--- src/rtl/vga_timing_pkg.sv ---
// Default SVGA 800x600@60 timing, sync polarity constants and the colour-bar palette.
// Shared by the axis counters and the timing generator top.
package vga_timing_pkg;

   localparam int SVGA_H_ACTIVE = 800;
   localparam int SVGA_H_FP     = 40;
   localparam int SVGA_H_SYNC   = 128;
   localparam int SVGA_H_BP     = 88;
   localparam int SVGA_V_ACTIVE = 600;
   localparam int SVGA_V_FP     = 1;
   localparam int SVGA_V_SYNC   = 4;
   localparam int SVGA_V_BP     = 23;

   localparam logic SYNC_ACTIVE_LOW  = 1'b0;
   localparam logic SYNC_ACTIVE_HIGH = 1'b1;

   localparam int NUM_BARS = 8;

   typedef struct packed {
      logic [7:0] r;
      logic [7:0] g;
      logic [7:0] b;
   } rgb_t;

   function automatic rgb_t bar_colour(input logic [2:0] idx);
      case (idx)
         3'd0:    return '{r: 8'hFF, g: 8'hFF, b: 8'hFF};
         3'd1:    return '{r: 8'hFF, g: 8'hFF, b: 8'h00};
         3'd2:    return '{r: 8'h00, g: 8'hFF, b: 8'hFF};
         3'd3:    return '{r: 8'h00, g: 8'hFF, b: 8'h00};
         3'd4:    return '{r: 8'hFF, g: 8'h00, b: 8'hFF};
         3'd5:    return '{r: 8'hFF, g: 8'h00, b: 8'h00};
         3'd6:    return '{r: 8'h00, g: 8'h00, b: 8'hFF};
         default: return '{r: 8'h00, g: 8'h00, b: 8'h00};
      endcase
   endfunction

endpackage

--- src/rtl/vga_axis_counter.sv ---
// One timing axis: wrapping position counter with sync/active region decode (combinational from count).
// Counter advances only when adv is high; decode outputs are unregistered and are registered by the top.
module vga_axis_counter
   import vga_timing_pkg::*;
#(
   parameter int SYNC   = SVGA_H_SYNC,
   parameter int BP     = SVGA_H_BP,
   parameter int ACTIVE = SVGA_H_ACTIVE,
   parameter int FP     = SVGA_H_FP
) (
   input  logic                      CLK,
   input  logic                      RST_n,
   input  logic                      adv,
   output logic                      last,
   output logic                      first,
   output logic                      in_sync,
   output logic                      in_active,
   output logic [$clog2(ACTIVE)-1:0] addr
);

   localparam int TOTAL     = SYNC + BP + ACTIVE + FP;
   localparam int CW        = $clog2(TOTAL);
   localparam int AW        = $clog2(ACTIVE);
   localparam int ACT_START = SYNC + BP;
   localparam int ACT_END   = ACT_START + ACTIVE;

   logic [CW-1:0] count;
   logic [31:0]   cnt32;

   always_ff @(posedge CLK or negedge RST_n) begin
      if (!RST_n) begin
         count <= '0;
      end else if (adv) begin
         count <= last ? '0 : count + 1'b1;
      end
   end

   // Compare in 32 bits so region bounds equal to 2**CW never truncate.
   assign cnt32     = 32'(count);
   assign last      = (cnt32 == 32'(TOTAL - 1));
   assign first     = (count == '0);
   assign in_sync   = (cnt32 < 32'(SYNC));
   assign in_active = (cnt32 >= 32'(ACT_START)) && (cnt32 < 32'(ACT_END));
   assign addr      = AW'(cnt32 - 32'(ACT_START));

endmodule

--- src/rtl/vga_timing_gen.sv ---
// VGA timing generator: syncs, active-area flag/addresses and line/frame pulses, all registered (1 clock after counters).
// En_Sig low freezes counters and holds outputs (pulses drop); optional colour bars with VGA_TIMING_PATTERN_EN.
module vga_timing_gen
   import vga_timing_pkg::*;
#(
   parameter int   H_ACTIVE = SVGA_H_ACTIVE,
   parameter int   H_FP     = SVGA_H_FP,
   parameter int   H_SYNC   = SVGA_H_SYNC,
   parameter int   H_BP     = SVGA_H_BP,
   parameter int   V_ACTIVE = SVGA_V_ACTIVE,
   parameter int   V_FP     = SVGA_V_FP,
   parameter int   V_SYNC   = SVGA_V_SYNC,
   parameter int   V_BP     = SVGA_V_BP,
   parameter logic HS_POL   = SYNC_ACTIVE_LOW,
   parameter logic VS_POL   = SYNC_ACTIVE_LOW
) (
   input  logic                        CLK,
   input  logic                        RST_n,
   input  logic                        En_Sig,
   output logic                        HSYNC_Sig,
   output logic                        VSYNC_Sig,
   output logic                        Ready_Sig,
   output logic [$clog2(H_ACTIVE)-1:0] Column_Addr_Sig,
   output logic [$clog2(V_ACTIVE)-1:0] Row_Addr_Sig,
   output logic                        Line_Start_Sig,
   output logic                        Frame_Start_Sig
`ifdef VGA_TIMING_PATTERN_EN
   ,
   output logic [23:0]                 Pattern_RGB_Sig
`endif
);

   logic                        h_last, h_first, h_sync, h_act;
   logic                        v_last_unused, v_first, v_sync, v_act;
   logic [$clog2(H_ACTIVE)-1:0] h_addr;
   logic [$clog2(V_ACTIVE)-1:0] v_addr;
   logic                        ready_d;

   vga_axis_counter #(.SYNC(H_SYNC), .BP(H_BP), .ACTIVE(H_ACTIVE), .FP(H_FP)) u_h_axis (
      .CLK       (CLK),
      .RST_n     (RST_n),
      .adv       (En_Sig),
      .last      (h_last),
      .first     (h_first),
      .in_sync   (h_sync),
      .in_active (h_act),
      .addr      (h_addr)
   );

   vga_axis_counter #(.SYNC(V_SYNC), .BP(V_BP), .ACTIVE(V_ACTIVE), .FP(V_FP)) u_v_axis (
      .CLK       (CLK),
      .RST_n     (RST_n),
      .adv       (En_Sig & h_last),
      .last      (v_last_unused),
      .first     (v_first),
      .in_sync   (v_sync),
      .in_active (v_act),
      .addr      (v_addr)
   );

   assign ready_d = h_act & v_act;

   always_ff @(posedge CLK or negedge RST_n) begin
      if (!RST_n) begin
         HSYNC_Sig       <= ~HS_POL;
         VSYNC_Sig       <= ~VS_POL;
         Ready_Sig       <= 1'b0;
         Column_Addr_Sig <= '0;
         Row_Addr_Sig    <= '0;
         Line_Start_Sig  <= 1'b0;
         Frame_Start_Sig <= 1'b0;
      end else if (En_Sig) begin
         HSYNC_Sig       <= h_sync ? HS_POL : ~HS_POL;
         VSYNC_Sig       <= v_sync ? VS_POL : ~VS_POL;
         Ready_Sig       <= ready_d;
         Column_Addr_Sig <= ready_d ? h_addr : '0;
         Row_Addr_Sig    <= ready_d ? v_addr : '0;
         Line_Start_Sig  <= h_first;
         Frame_Start_Sig <= h_first & v_first;
      end else begin
         // Pulses mark a single enabled clock; everything else holds while frozen.
         Line_Start_Sig  <= 1'b0;
         Frame_Start_Sig <= 1'b0;
      end
   end

`ifdef VGA_TIMING_PATTERN_EN
   localparam int BAR_W = H_ACTIVE / NUM_BARS;

   logic [2:0] bar_idx;

   // Leftover columns when H_ACTIVE is not a multiple of 8 extend the last bar.
   always_comb begin
      bar_idx = 3'd7;
      if ((int'(h_addr) / BAR_W) < NUM_BARS) begin
         bar_idx = 3'(int'(h_addr) / BAR_W);
      end
   end

   always_ff @(posedge CLK or negedge RST_n) begin
      if (!RST_n) begin
         Pattern_RGB_Sig <= '0;
      end else if (En_Sig) begin
         Pattern_RGB_Sig <= ready_d ? bar_colour(bar_idx) : '0;
      end
   end
`else
   // Build without the colour-bar output.
`endif

endmodule

--- config.mk ---
export PLATFORM = ihp-sg13g2
export DESIGN_NAME = vga_timing_gen
export DESIGN_NICKNAME = d
export VERILOG_FILES = /design/src/rtl/vga_timing_pkg.sv /design/src/rtl/vga_axis_counter.sv /design/src/rtl/vga_timing_gen.sv
export SDC_FILE = /design/constraint.sdc
export NUM_CORES = 1
export LEC_CHECK = 0
export ABC_AREA = 1
export BUFFER_PORTS_ARGS = -buffer_cell sg13g2_buf_4
export CAP_MARGIN = 20
export CELL_PAD_IN_SITES_DETAIL_PLACEMENT = 0
export CELL_PAD_IN_SITES_GLOBAL_PLACEMENT = 2
export CORE_ASPECT_RATIO = 1.25
export CORE_UTILIZATION = 35
export DETAILED_ROUTE_END_ITERATION = 10
export GPL_TIMING_DRIVEN = 1
export MAX_ROUTING_LAYER = Metal4
export PLACE_DENSITY = 0.75
export SLEW_MARGIN = 25
export SYNTH_ARGS = -nofsm -noshare
export SYNTH_HDL_FRONTEND = slang
export SYNTH_HIERARCHICAL = 1
export SYNTH_SLANG_ARGS = --single-unit
--- constraint.sdc ---
create_clock -name CLK -period 1.3 [get_ports CLK]
set_input_delay 0.065 -clock CLK [delete_from_list [all_inputs] [get_ports CLK]]
set_output_delay 0.065 -clock CLK [all_outputs]
set_load 0.01 [all_outputs]
Word-level counts from Yosys, hierarchy flattened
Cells that the tools add are included.
W data, S select, Z words.
Word-level totals
  register bits: 46
  input bits: 3
  output and inout port bits: 25
  word-level logic and storage cells: 36
Operators by class
  $add $sub $neg: 4
  $lt $le $gt $ge: 6
  equal/unequal tests: 2
  mux-type cells: 8
  bitwise logic cells: 3
  reductions and logical operators: 4
Operators with widths (count)
  $mux W10: 3
  $add A11 B1 Y11 const B: 1
  $eq A11 B11 Y1 const B: 1
  $ge A11 B8 Y1 const B: 1
  $logic_not A11 Y1: 1
  $lt A11 B10 Y1 const B: 1
  $lt A11 B8 Y1 const B: 1
  $mux W11: 1
  $add A10 B1 Y10 const B: 1
  $eq A10 B10 Y1 const B: 1
  $ge A10 B5 Y1 const B: 1
  $logic_not A10 Y1: 1
  $lt A10 B10 Y1 const B: 1
  $lt A10 B3 Y1 const B: 1
  $sub A10 B5 Y10 const B: 1
  $sub A10 B8 Y10 const B: 1
  $mux W1: 4
  $and A1 B1 Y1: 3
  $logic_and A1 B1 Y1: 2

Logic depth before layout (Yosys ltp)
Gate-level depths: netlist (run 1).
  depth after elaboration: 4
  depth in mapped cells: 11
  depth with buffers taken out: 11

Cells and area by module
Netlist (run 1), hierarchy kept.
Modules (own cells, without submodules)
  vga_timing_gen: instances 1, cells an instance 105, area an instance 1995.8 µm², sequential area each 1224.7 µm²
  vga_axis_counter at u_v_axis: instances 1, cells an instance 92, area an instance 1208.4 µm², sequential area each 489.9 µm²
  vga_axis_counter at u_h_axis: instances 1, cells an instance 81, area an instance 1168.5 µm², sequential area each 538.9 µm²

Worst setup path before layout (run 1)
No wires, ideal clock.
  path type: reg-to-reg
  start: register u_h_axis.count[6]
  end: register u_v_axis.count[6]
  setup time: 121 ps
  data arrival time: 1129 ps
  required time: 1179 ps
  setup slack: 50 ps
  stages on the path, launching flop included: 11
  buffers on the path: 0
  clock period less this slack: 1250 ps
  path through: dfrbpq_1 -> nor3_1 -> nand3_1 -> nor2_1 -> nand2_1 -> inv_1 -> inv_1 -> nor3_2 -> nand2b_1 -> nand2_1 -> nor2b_1
Between the ends
  longest elaborated chain between the ends: 2
RTL lines
  start: declaration: line vga_axis_counter.sv:27  | logic [CW-1:0] count;
  start signal: assignment: line vga_axis_counter.sv:34  | count <= last ? '0 : count + 1'b1;
  $eq A11 B11 Y1: line vga_axis_counter.sv:40  | assign last = (cnt32 == 32'(TOTAL - 1));
  net h_last: line vga_timing_gen.sv:33  | logic h_last, h_first, h_sync, h_act;
  $and A1 B1 Y1: line vga_timing_gen.sv:53  | .adv (En_Sig & h_last),
  end signal: assignment: line vga_axis_counter.sv:34
  end: declaration: line vga_axis_counter.sv:27
The timed path passes the listed nets, and every way through them passes these cells.
A chain may end at the register's enable or synchronous reset.

Final worst setup path (run 1)
  start: register u_h_axis.count[7]
  end: register u_v_axis.count[9]
Same word-level chain as after synthesis.

==> Implementation_results.wiki, run 1 <==
{| class="wikitable"
! Metric !! Value
|-
| Worst-skew pair later-pin latency || between 200 and 250 ps
|-
| Sequential standard cell area || approximately 2300 um^2
|-
| Post-place instance area || approximately 5000 um^2
|-
| Iteration-0 DRC count of the detailed router || 83
|-
| Die Span Y || 160 um
|-
| Mean cell area of the mapped netlist || 15.7 um^2
|-
| Total area of multi-input combinational cells || 1890 um^2
|-
| Leakage power of the design || 443 nW
|-
| Worst clock skew || 6.97 ps
|-
| Outcome || complete, no violations
|-
| Count of placed standard cells including taps || between 300 and 400
|-
| Overall die width || 135 um
|-
| Net count reported at finish || ~360
|-
| Worst max-slew margin expressed relative to the limit || 0.880
|-
| I/O pin count || 28
|-
| Final Setup Violations || 0
|-
| Combinational group share of total power || 0.153
|-
| Via count of the first global-routing pass || 2151
|-
| Xor/xnor share of the synthesized area || 0.0465
|-
| Critical path class || flip-flop to flip-flop
|-
| Sum of routed wire length over all layers || 7490 um
|-
| CP Data Arrival Time || 1320 ps
|-
| Worst IR Drop VDD || 0.0129 V
|-
| Commonest non-fill, non-tap cell in the layout || sg13g2_nand2_2
|-
| Shortest clock period the worst path allows after layout || 1210 ps
|-
| Number of vias per cell after detailed routing || approximately 5.4
|-
| Final Non-Filler Cells || 359
|-
| H-Tree Depth || 3
|-
| MaxCap Viol Count || 0
|-
| Warnings, synthesis || 5
|-
| Maximum fanout count along the critical path || 3
|-
| Commonest non-fill, non-tap cells in the layout || 47 x sg13g2_nand2_2, 46 x sg13g2_nand2_1, 45 x sg13g2_dfrbpq_1, 42 x sg13g2_buf_1, 40 x sg13g2_buf_4
|-
| Sequential area share after synthesis || 0.515
|-
| # port buffers || 27
|-
| DRC viols || 0
|-
| Placed wire-length estimate || 5980 um
|-
| CP startpoint kind || flip-flop
|-
| Share of cells above drive strength 1 || 0.306
|-
| Fin. Hold Viols || 0
|-
| First-pass GRT wire length || approximately 13000 um
|-
| Switching part of the total || 0.203
|-
| Compound-gate portion of the synthesized area || 0.0320
|-
| Net count of the mapped netlist || between 200 and 300
|-
| Worst Max-Slew Pin Slew || 300 ps
|-
| Unrepaired setup endpoints after global routing || true
|-
| Crit path capture type || flip-flop
|-
| Number of antenna violations at the first check in global routing || 0
|-
| Largest net degree at the start of global routing || 9
|-
| Initial core utilization || 0.364
|-
| Total track usage || 0.0723
|-
| Register bit total from synthesis || 46
|-
| Wire length per cell || approximately 21 um
|-
| Cell Int Power || roughly 0.0025 W
|-
| Worst path required time || roughly 1400 ps
|-
| Die Outline Area || 21600 um^2
|-
| Count of antenna diodes in the layout || 0
|-
| Number of buffers created by CTS || 9
|-
| Post-synthesis mux area share || 0.00871
|-
| WHS || 294 ps
|-
| Buffer depth of the longest clock path || 2
|-
| Final period utilization || 0.927
|-
| Final Cell Area || 5300 um^2
|-
| TritonCTS clock tree || built
|-
| Area fraction in and, or, nand and nor cells after synthesis || 0.336
|-
| Clock group share of total power || 0.179
|-
| Number of tap cells added at floorplan || 0
|-
| CTS clock-pin slew for the worst setup and hold paths || 50 ps
|-
| Root buf cell || sg13g2_buf_4
|-
| Leftover overflow at the end of global routing || 0
|-
| Number of max-fanout violations in the final report || 0
|-
| ANT nets after route || 0
|-
| Layout filler cell count || 763
|-
| Core Rows || 32
|-
| Power density over cell area || 598 nW/um^2
|-
| Routability-driven placement congestion ratio || around 0.56
|-
| Area inside the core boundary || 12000 um^2
|-
| Switching power || 0.000643 W
|-
| Total vias in the final route || 1921
|-
| Relative area change from synthesis to final layout || 21.2%
|-
| Pre-antenna DRT Iters || 4
|-
| Share of power burned in registers || 0.667
|-
| Combinational family with the most area after synthesis || simple AND/OR/NAND/NOR gates
|-
| Post-synthesis instance total || 278
|-
| Maximum clock frequency || about 0.83 GHz
|-
| Kind of path behind the tightest hold check || flip-flop to flip-flop
|-
| Number of pins with negative max-slew slack in the final report || 0
|-
| Distinct cells, synth || 28
|-
| Total number of clock tree sinks || between 40 and 50
|-
| Syn Std Cell Area || approximately 4400 um^2
|}
-- routing by layer --
layer / up-vias / track usage / share of wire / wire, um
Metal1: 1060 / - / - / -
Metal2: 846 / 0.126 / 0.53 / 3940
Metal3: 15 / 0.0869 / 0.46 / 3430
Metal4: 0 / 0 / 0.016 / 123
Metal5: - / - / 0 / 0
-- worst paths after layout --
kind                                           end  depth (start not counted)  slack [ps]              start
worst max-delay path             u_v_axis/count[9]                         10          90  u_h_axis/count[7]
worst min-delay path                     Ready_Sig                          2         290          Ready_Sig
max in group asynchronous       Column_Addr_Sig[7]                          4         470              RST_n
worst min register to register           Ready_Sig                          2         290          Ready_Sig
worst max register to register   u_v_axis/count[9]                         10          90  u_h_axis/count[7]
min in group asynchronous        u_v_axis/count[4]                          2         400              RST_n
-- final cells by class --
cell class,count,area share
flip-flops and latches,46,0.426
repair buffers,77,0.155
inverters,32,0.0353
multi-input cells,193,0.358
clock buffers,9,0.0247
clock inverters,2,0.00205
-- cell usage after synthesis, drive strengths merged --
master	count	area share
nor2	26	0.046
a21oi	6	0.012
inv	32	0.041
xnor2	11	0.037
nand4	4	0.010
nand2	93	0.19
nor3	8	0.020
nand2b	4	0.0095
and3	2	0.0058
dfrbpq	46	0.52
a21o	1	0.0029
nor2b	10	0.022
buf	7	0.020
nand3	11	0.023
o21ai	8	0.017
mux2	2	0.0087
xor2	3	0.010
and2	2	0.0041
nor4	2	0.0050
-- stage by stage --
stage / setup TNS (ps) / setup WS, ps / utilization / total power (W)
3_3_place_gp: -156 / -37.3 / 0.419 / 0.00260
4_1_cts: 0 / 20.9 / 0.433 / 0.00318
5_1_grt: -266 / -24.6 / 0.441 / 0.00332
2_1_floorplan: 0 / 50.1 / - / 0.00243
6_report: 0 / 94.7 / 0.441 / 0.00317
3_5_place_dp: -107 / -31.9 / 0.419 / 0.00260
-- flip-flops by register name, indices dropped and copies added, names as in the netlist --
signal,count
Line_Start_Sig,1
Column_Addr_Sig,10
Row_Addr_Sig,10
VSYNC_Sig,1
Ready_Sig,1
u_v_axis/count,10
Frame_Start_Sig,1
HSYNC_Sig,1
u_h_axis/count,11
-- power groups by stage --
stage	registers, W	logic (W)	clock network (W)
after floorplan	0.00216	0.000279	0
after global placement	0.00213	0.000470	0
after detailed placement	0.00213	0.000468	0
after CTS	0.00211	0.000473	0.000592
after global routing	0.00213	0.000548	0.000652
final	0.00212	0.000486	0.000569
-- repair_timing --
action / 4_1_cts / 5_1_grt
endpoints found under the setup margin: 6 / 28
hold buffers: 1 / 1
endpoints found under the hold margin: 1 / 2
resized for setup: 1 / 12
pin swaps: 0 / 5
setup buffers: 0 / 3
-- worst max-delay path, cell delays in order (launching register included) --
cell and delay, ps:
sg13g2_dfrbpq_2 200, sg13g2_nor3_2 120, sg13g2_nand3_1 140, sg13g2_nor2_2 100
sg13g2_nand2_2 60, sg13g2_inv_2 60, sg13g2_buf_8 80, sg13g2_and3_1 130
sg13g2_nand3_1 90, sg13g2_nand2_1 40, sg13g2_nor2b_1 80
-- cells by family after synthesis --
group	count (synthesis)
AOI/OAI and AO/OA	15
xor gates and xnor gates	14
buffers and inverters	39
DFF	46
muxes	2
and+or+nand+nor	162
No activity file was read; power rests on OpenSTA's default activity.
==> run 2, diff against run 1 <==
Settings changed: CTS_BUF_LIST set to sg13g2_buf_8 sg13g2_buf_16.
==> run 2 against run 1 <==
First-iteration DRC count increased by 12%. Hold slack got worse by 230 ps. Count of clock-buffer cells in the layout unchanged. Critical path depth unchanged. Wire length decreased by 0.41%. Non-clock buffer count decreased by 1. Global-route usage decreased by 0.052 points. Critical path type unchanged. Critical endpoint unchanged. Largest power group unchanged.
==> Implementation_results.wiki, run 2 (same netlist as run 1, synthesis figures left out) <==
{| class="wikitable"
! Metric !! Value
|-
| Outcome || complete, no violations
|-
| Number of buffers created by CTS || 9 (unchanged)
|-
| Commonest non-fill, non-tap cells in the layout || 47 x sg13g2_nand2_2, 46 x sg13g2_nand2_1, 44 x sg13g2_dfrbpq_1, 43 x sg13g2_buf_1, 31 x sg13g2_buf_4
|-
| Pre-antenna DRT Iters || 4 (unchanged)
|-
| Area inside the core boundary || 12000 um^2 (unchanged)
|-
| Cell family with the largest share of critical-path delay || simple AND/OR/NAND/NOR gates
|-
| First-pass GRT wire length || 12600 um (-0.34%)
|-
| Worst path required time || 1360 ps (-50 ps)
|-
| Worst Max-Slew Pin Slew || 287 ps (-12.7 ps)
|-
| CTS clock-pin slew for the worst setup and hold paths || 30 ps (-20 ps)
|-
| Launch instance of the worst min-delay path || En_Sig
|-
| TritonCTS clock tree || built
|-
| I/O pin count || 28 (unchanged)
|-
| Total vias in the final route || 1914 (-0.36%)
|-
| DRC viols || 0 (unchanged)
|-
| CP Data Arrival Time || 1280 ps (-40 ps)
|-
| Most used cell along the critical path || sg13g2_nand3_1
|-
| Top routing layer used || Metal4
|-
| Worst reg2reg endpoint || u_v_axis/count[9]
|-
| Critical path class || flip-flop to flip-flop
|-
| Crit path capture type || flip-flop
|-
| Sum of routed wire length over all layers || 7460 um (-0.41%)
|-
| Chain of cells forming the critical path || nor3_2 > nand3_1 > nor2_2 > nand2_2 > inv_2 > buf_8 > and3_1 > nand3_1 > nand2_1 > nor2b_1
|-
| Core Rows || 32 (unchanged)
|-
| Stage delay of the slowest cell on the critical path || 190 ps (about the same)
|-
| Hold-critical path depth || 2 (unchanged)
|-
| Wire length per cell || 20.8 um (-0.14%)
|-
| Count of placed standard cells including taps || 343 (unchanged)
|-
| Slowest library cell on the worst path || sg13g2_dfrbpq_2
|-
| Worst-skew pair later-pin latency || 170 ps (-60 ps)
|-
| Share of the core filled with cells || 0.446 (+0.00483)
|-
| Maximum clock frequency || 0.819 GHz (-1.3%)
|-
| Leakage power of the design || 443 nW (about the same)
|-
| Total number of clock tree sinks || 46 (unchanged)
|-
| H-Tree Depth || 3 (unchanged)
|-
| Routability-driven placement congestion ratio || 0.555 (unchanged)
|-
| Worst clock skew || 4.65 ps (-2.32 ps)
|-
| Worst max-slew margin expressed relative to the limit || 0.885 (+0.00508)
|-
| Die Outline Area || 21600 um^2 (unchanged)
|-
| Worst IR Drop VDD || 0.0158 V (+23%)
|-
| Count of antenna diodes in the layout || 0 (unchanged)
|-
| Final Total Pwr || 0.00348 W (+9.7%)
|-
| Final Cell Area || 5360 um^2 (+1.1%)
|-
| Relative area change from synthesis to final layout || 22.5%
|-
| Largest net degree at the start of global routing || 9 (unchanged)
|-
| Total track usage || 0.0718 (-0.000517)
|-
| Flip-flop count of the largest register after layout || 11 (unchanged)
|-
| Initial core utilization || 0.364 (unchanged)
|-
| DRT Metal2 WL || 3950 um (+0.36%)
|-
| Die Span Y || 160 um (unchanged)
|-
| Layout filler cell count || 753 (-1.3%)
|-
| # port buffers || 27 (unchanged)
|-
| Metal4 routed WL || 73 um (-41%)
|-
| Final period utilization || 0.939 (+0.0121)
|-
| Number of vias per cell after detailed routing || 5.35 (about the same)
|-
| Fin. Hold Viols || 0 (unchanged)
|-
| Number of antenna violations at the first check in global routing || 0 (unchanged)
|-
| Share of cells above drive strength 1 || 0.310 (+0.00365)
|-
| Buffer depth of the longest clock path || 2 (unchanged)
|-
| Overall die width || 135 um (unchanged)
|-
| Maximum fanout count along the critical path || 3 (unchanged)
|-
| Commonest non-fill, non-tap cell in the layout || sg13g2_nand2_2
|-
| CP startpoint kind || flip-flop
|-
| R2R Setup Slk || 80 ps (-20 ps)
|-
| Shortest clock period the worst path allows after layout || 1220 ps (+15.7 ps)
|-
| Placed wire-length estimate || 5980 um (unchanged)
|-
| ANT nets after route || 0 (unchanged)
|-
| Leftover overflow at the end of global routing || 0 (unchanged)
|-
| Kind of path behind the tightest hold check || input pin to flip-flop
|-
| Iteration-0 DRC count of the detailed router || 93 (+12%)
|-
| Metal3 wire length || 3430 um (+0.18%)
|-
| Number of pins with negative max-slew slack in the final report || 0 (unchanged)
|-
| Capture endpoint of the worst hold path || u_h_axis/count[0]
|-
| Count of hold-fix buffers inserted at cts || 0 (-1)
|-
| Number of tap cells added at floorplan || 0 (unchanged)
|-
| Net count reported at finish || 361 (-0.28%)
|-
| MaxCap Viol Count || 0 (unchanged)
|-
| Worst R2R Path Depth || 10 (unchanged)
|-
| Final Non-Filler Cells || 358 (-0.28%)
|-
| Number of max-fanout violations in the final report || 0 (unchanged)
|-
| Number of buffers and inverters on the critical path || 2 (unchanged)
|-
| Final Setup Violations || 0 (unchanged)
|-
| Via count of the first global-routing pass || 2149 (-0.093%)
|-
| Top register by number of flip-flops || u_h_axis/count
|-
| Worst flop-to-flop path startpoint || u_h_axis/count[7]
|-
| Post-place instance area || 5030 um^2 (unchanged)
|-
| Power density over cell area || 649 nW/um^2 (+8.5%)
|-
| Root buf cell || sg13g2_buf_8
|}
==> run 2: cell types whose count changed in the layout (fill, tap and decap cells not counted) <==
cell / change
sg13g2_buf_1: +1
sg13g2_buf_4: -9
sg13g2_buf_8: +9
sg13g2_dfrbpq_1: -1
sg13g2_dfrbpq_2: +1
sg13g2_dlygate4sd3_1: -2
==> run 2: worst max path at each step <==
stage	endpoint	start	slack [ps]	cells after the start
floorplan	u_v_axis/count[6]	u_h_axis/count[6]	50	10
finish	u_v_axis/count[9]	u_h_axis/count[7]	80	10
global placement	u_v_axis/count[6]	u_h_axis/count[5]	-40	10
detailed placement	u_v_axis/count[9]	u_h_axis/count[5]	-30	10
CTS	u_v_axis/count[9]	u_h_axis/count[5]	20	10
global route	u_v_axis/count[9]	u_h_axis/count[7]	-8	10
==> run 2: timing repair <==
| action | 4_1_cts | 5_1_grt |
|---|---|---|
| pin swaps | 0 | 5 |
| setup buffers | 0 | 4 |
| gates resized for setup | 1 | 13 |
| endpoints found under the setup margin | 6 | 28 |
==> run 2: worst reg2reg max path: stages, from the launching register on <==
cell and delay (ps):
sg13g2_dfrbpq_2 190, sg13g2_nor3_2 130, sg13g2_nand3_1 150, sg13g2_nor2_2 100
sg13g2_nand2_2 60, sg13g2_inv_2 60, sg13g2_buf_8 80, sg13g2_and3_1 130
sg13g2_nand3_1 90, sg13g2_nand2_1 40, sg13g2_nor2b_1 80
==> run 2: power by group <==
part           switching (W)  internal [W]  total (W)
Sequential         0.0000536       0.00207    0.00213
Clock               0.000351      0.000513   0.000864
Combinational       0.000283      0.000202   0.000485
==> run 2: area by class of cell <==
type / count / area (um^2) / area share
clock buffer: 9 / 212 / 0.0396
clock inverter: 2 / 10.9 / 0.00203
inverter: 32 / 187 / 0.0349
multi-input combinational: 193 / 1890 / 0.354
sequential: 46 / 2260 / 0.421
timing repair buffer: 76 / 795 / 0.148
==> run 2: metal layers <==
metal   global-route usage  vias to the layer above
Metal4                   0                        0
Metal2               0.125                      840
Metal1                   -                     1060
Metal5                   -                        -
Metal3              0.0866                       14
==> run 2: through the flow <==
| stage | hold WS, ps | TNS, ps | setup slack, ps |
|---|---|---|---|
| after floorplan | 138 | 0 | 50.1 |
| after global routing | 60.6 | -7.99 | -7.99 |
| after CTS | 51.7 | 0 | 23.0 |
| after detailed placement | 242 | -107 | -31.9 |
| after global placement | 244 | -156 | -37.3 |
| final | 60.1 | 0 | 79.0 |
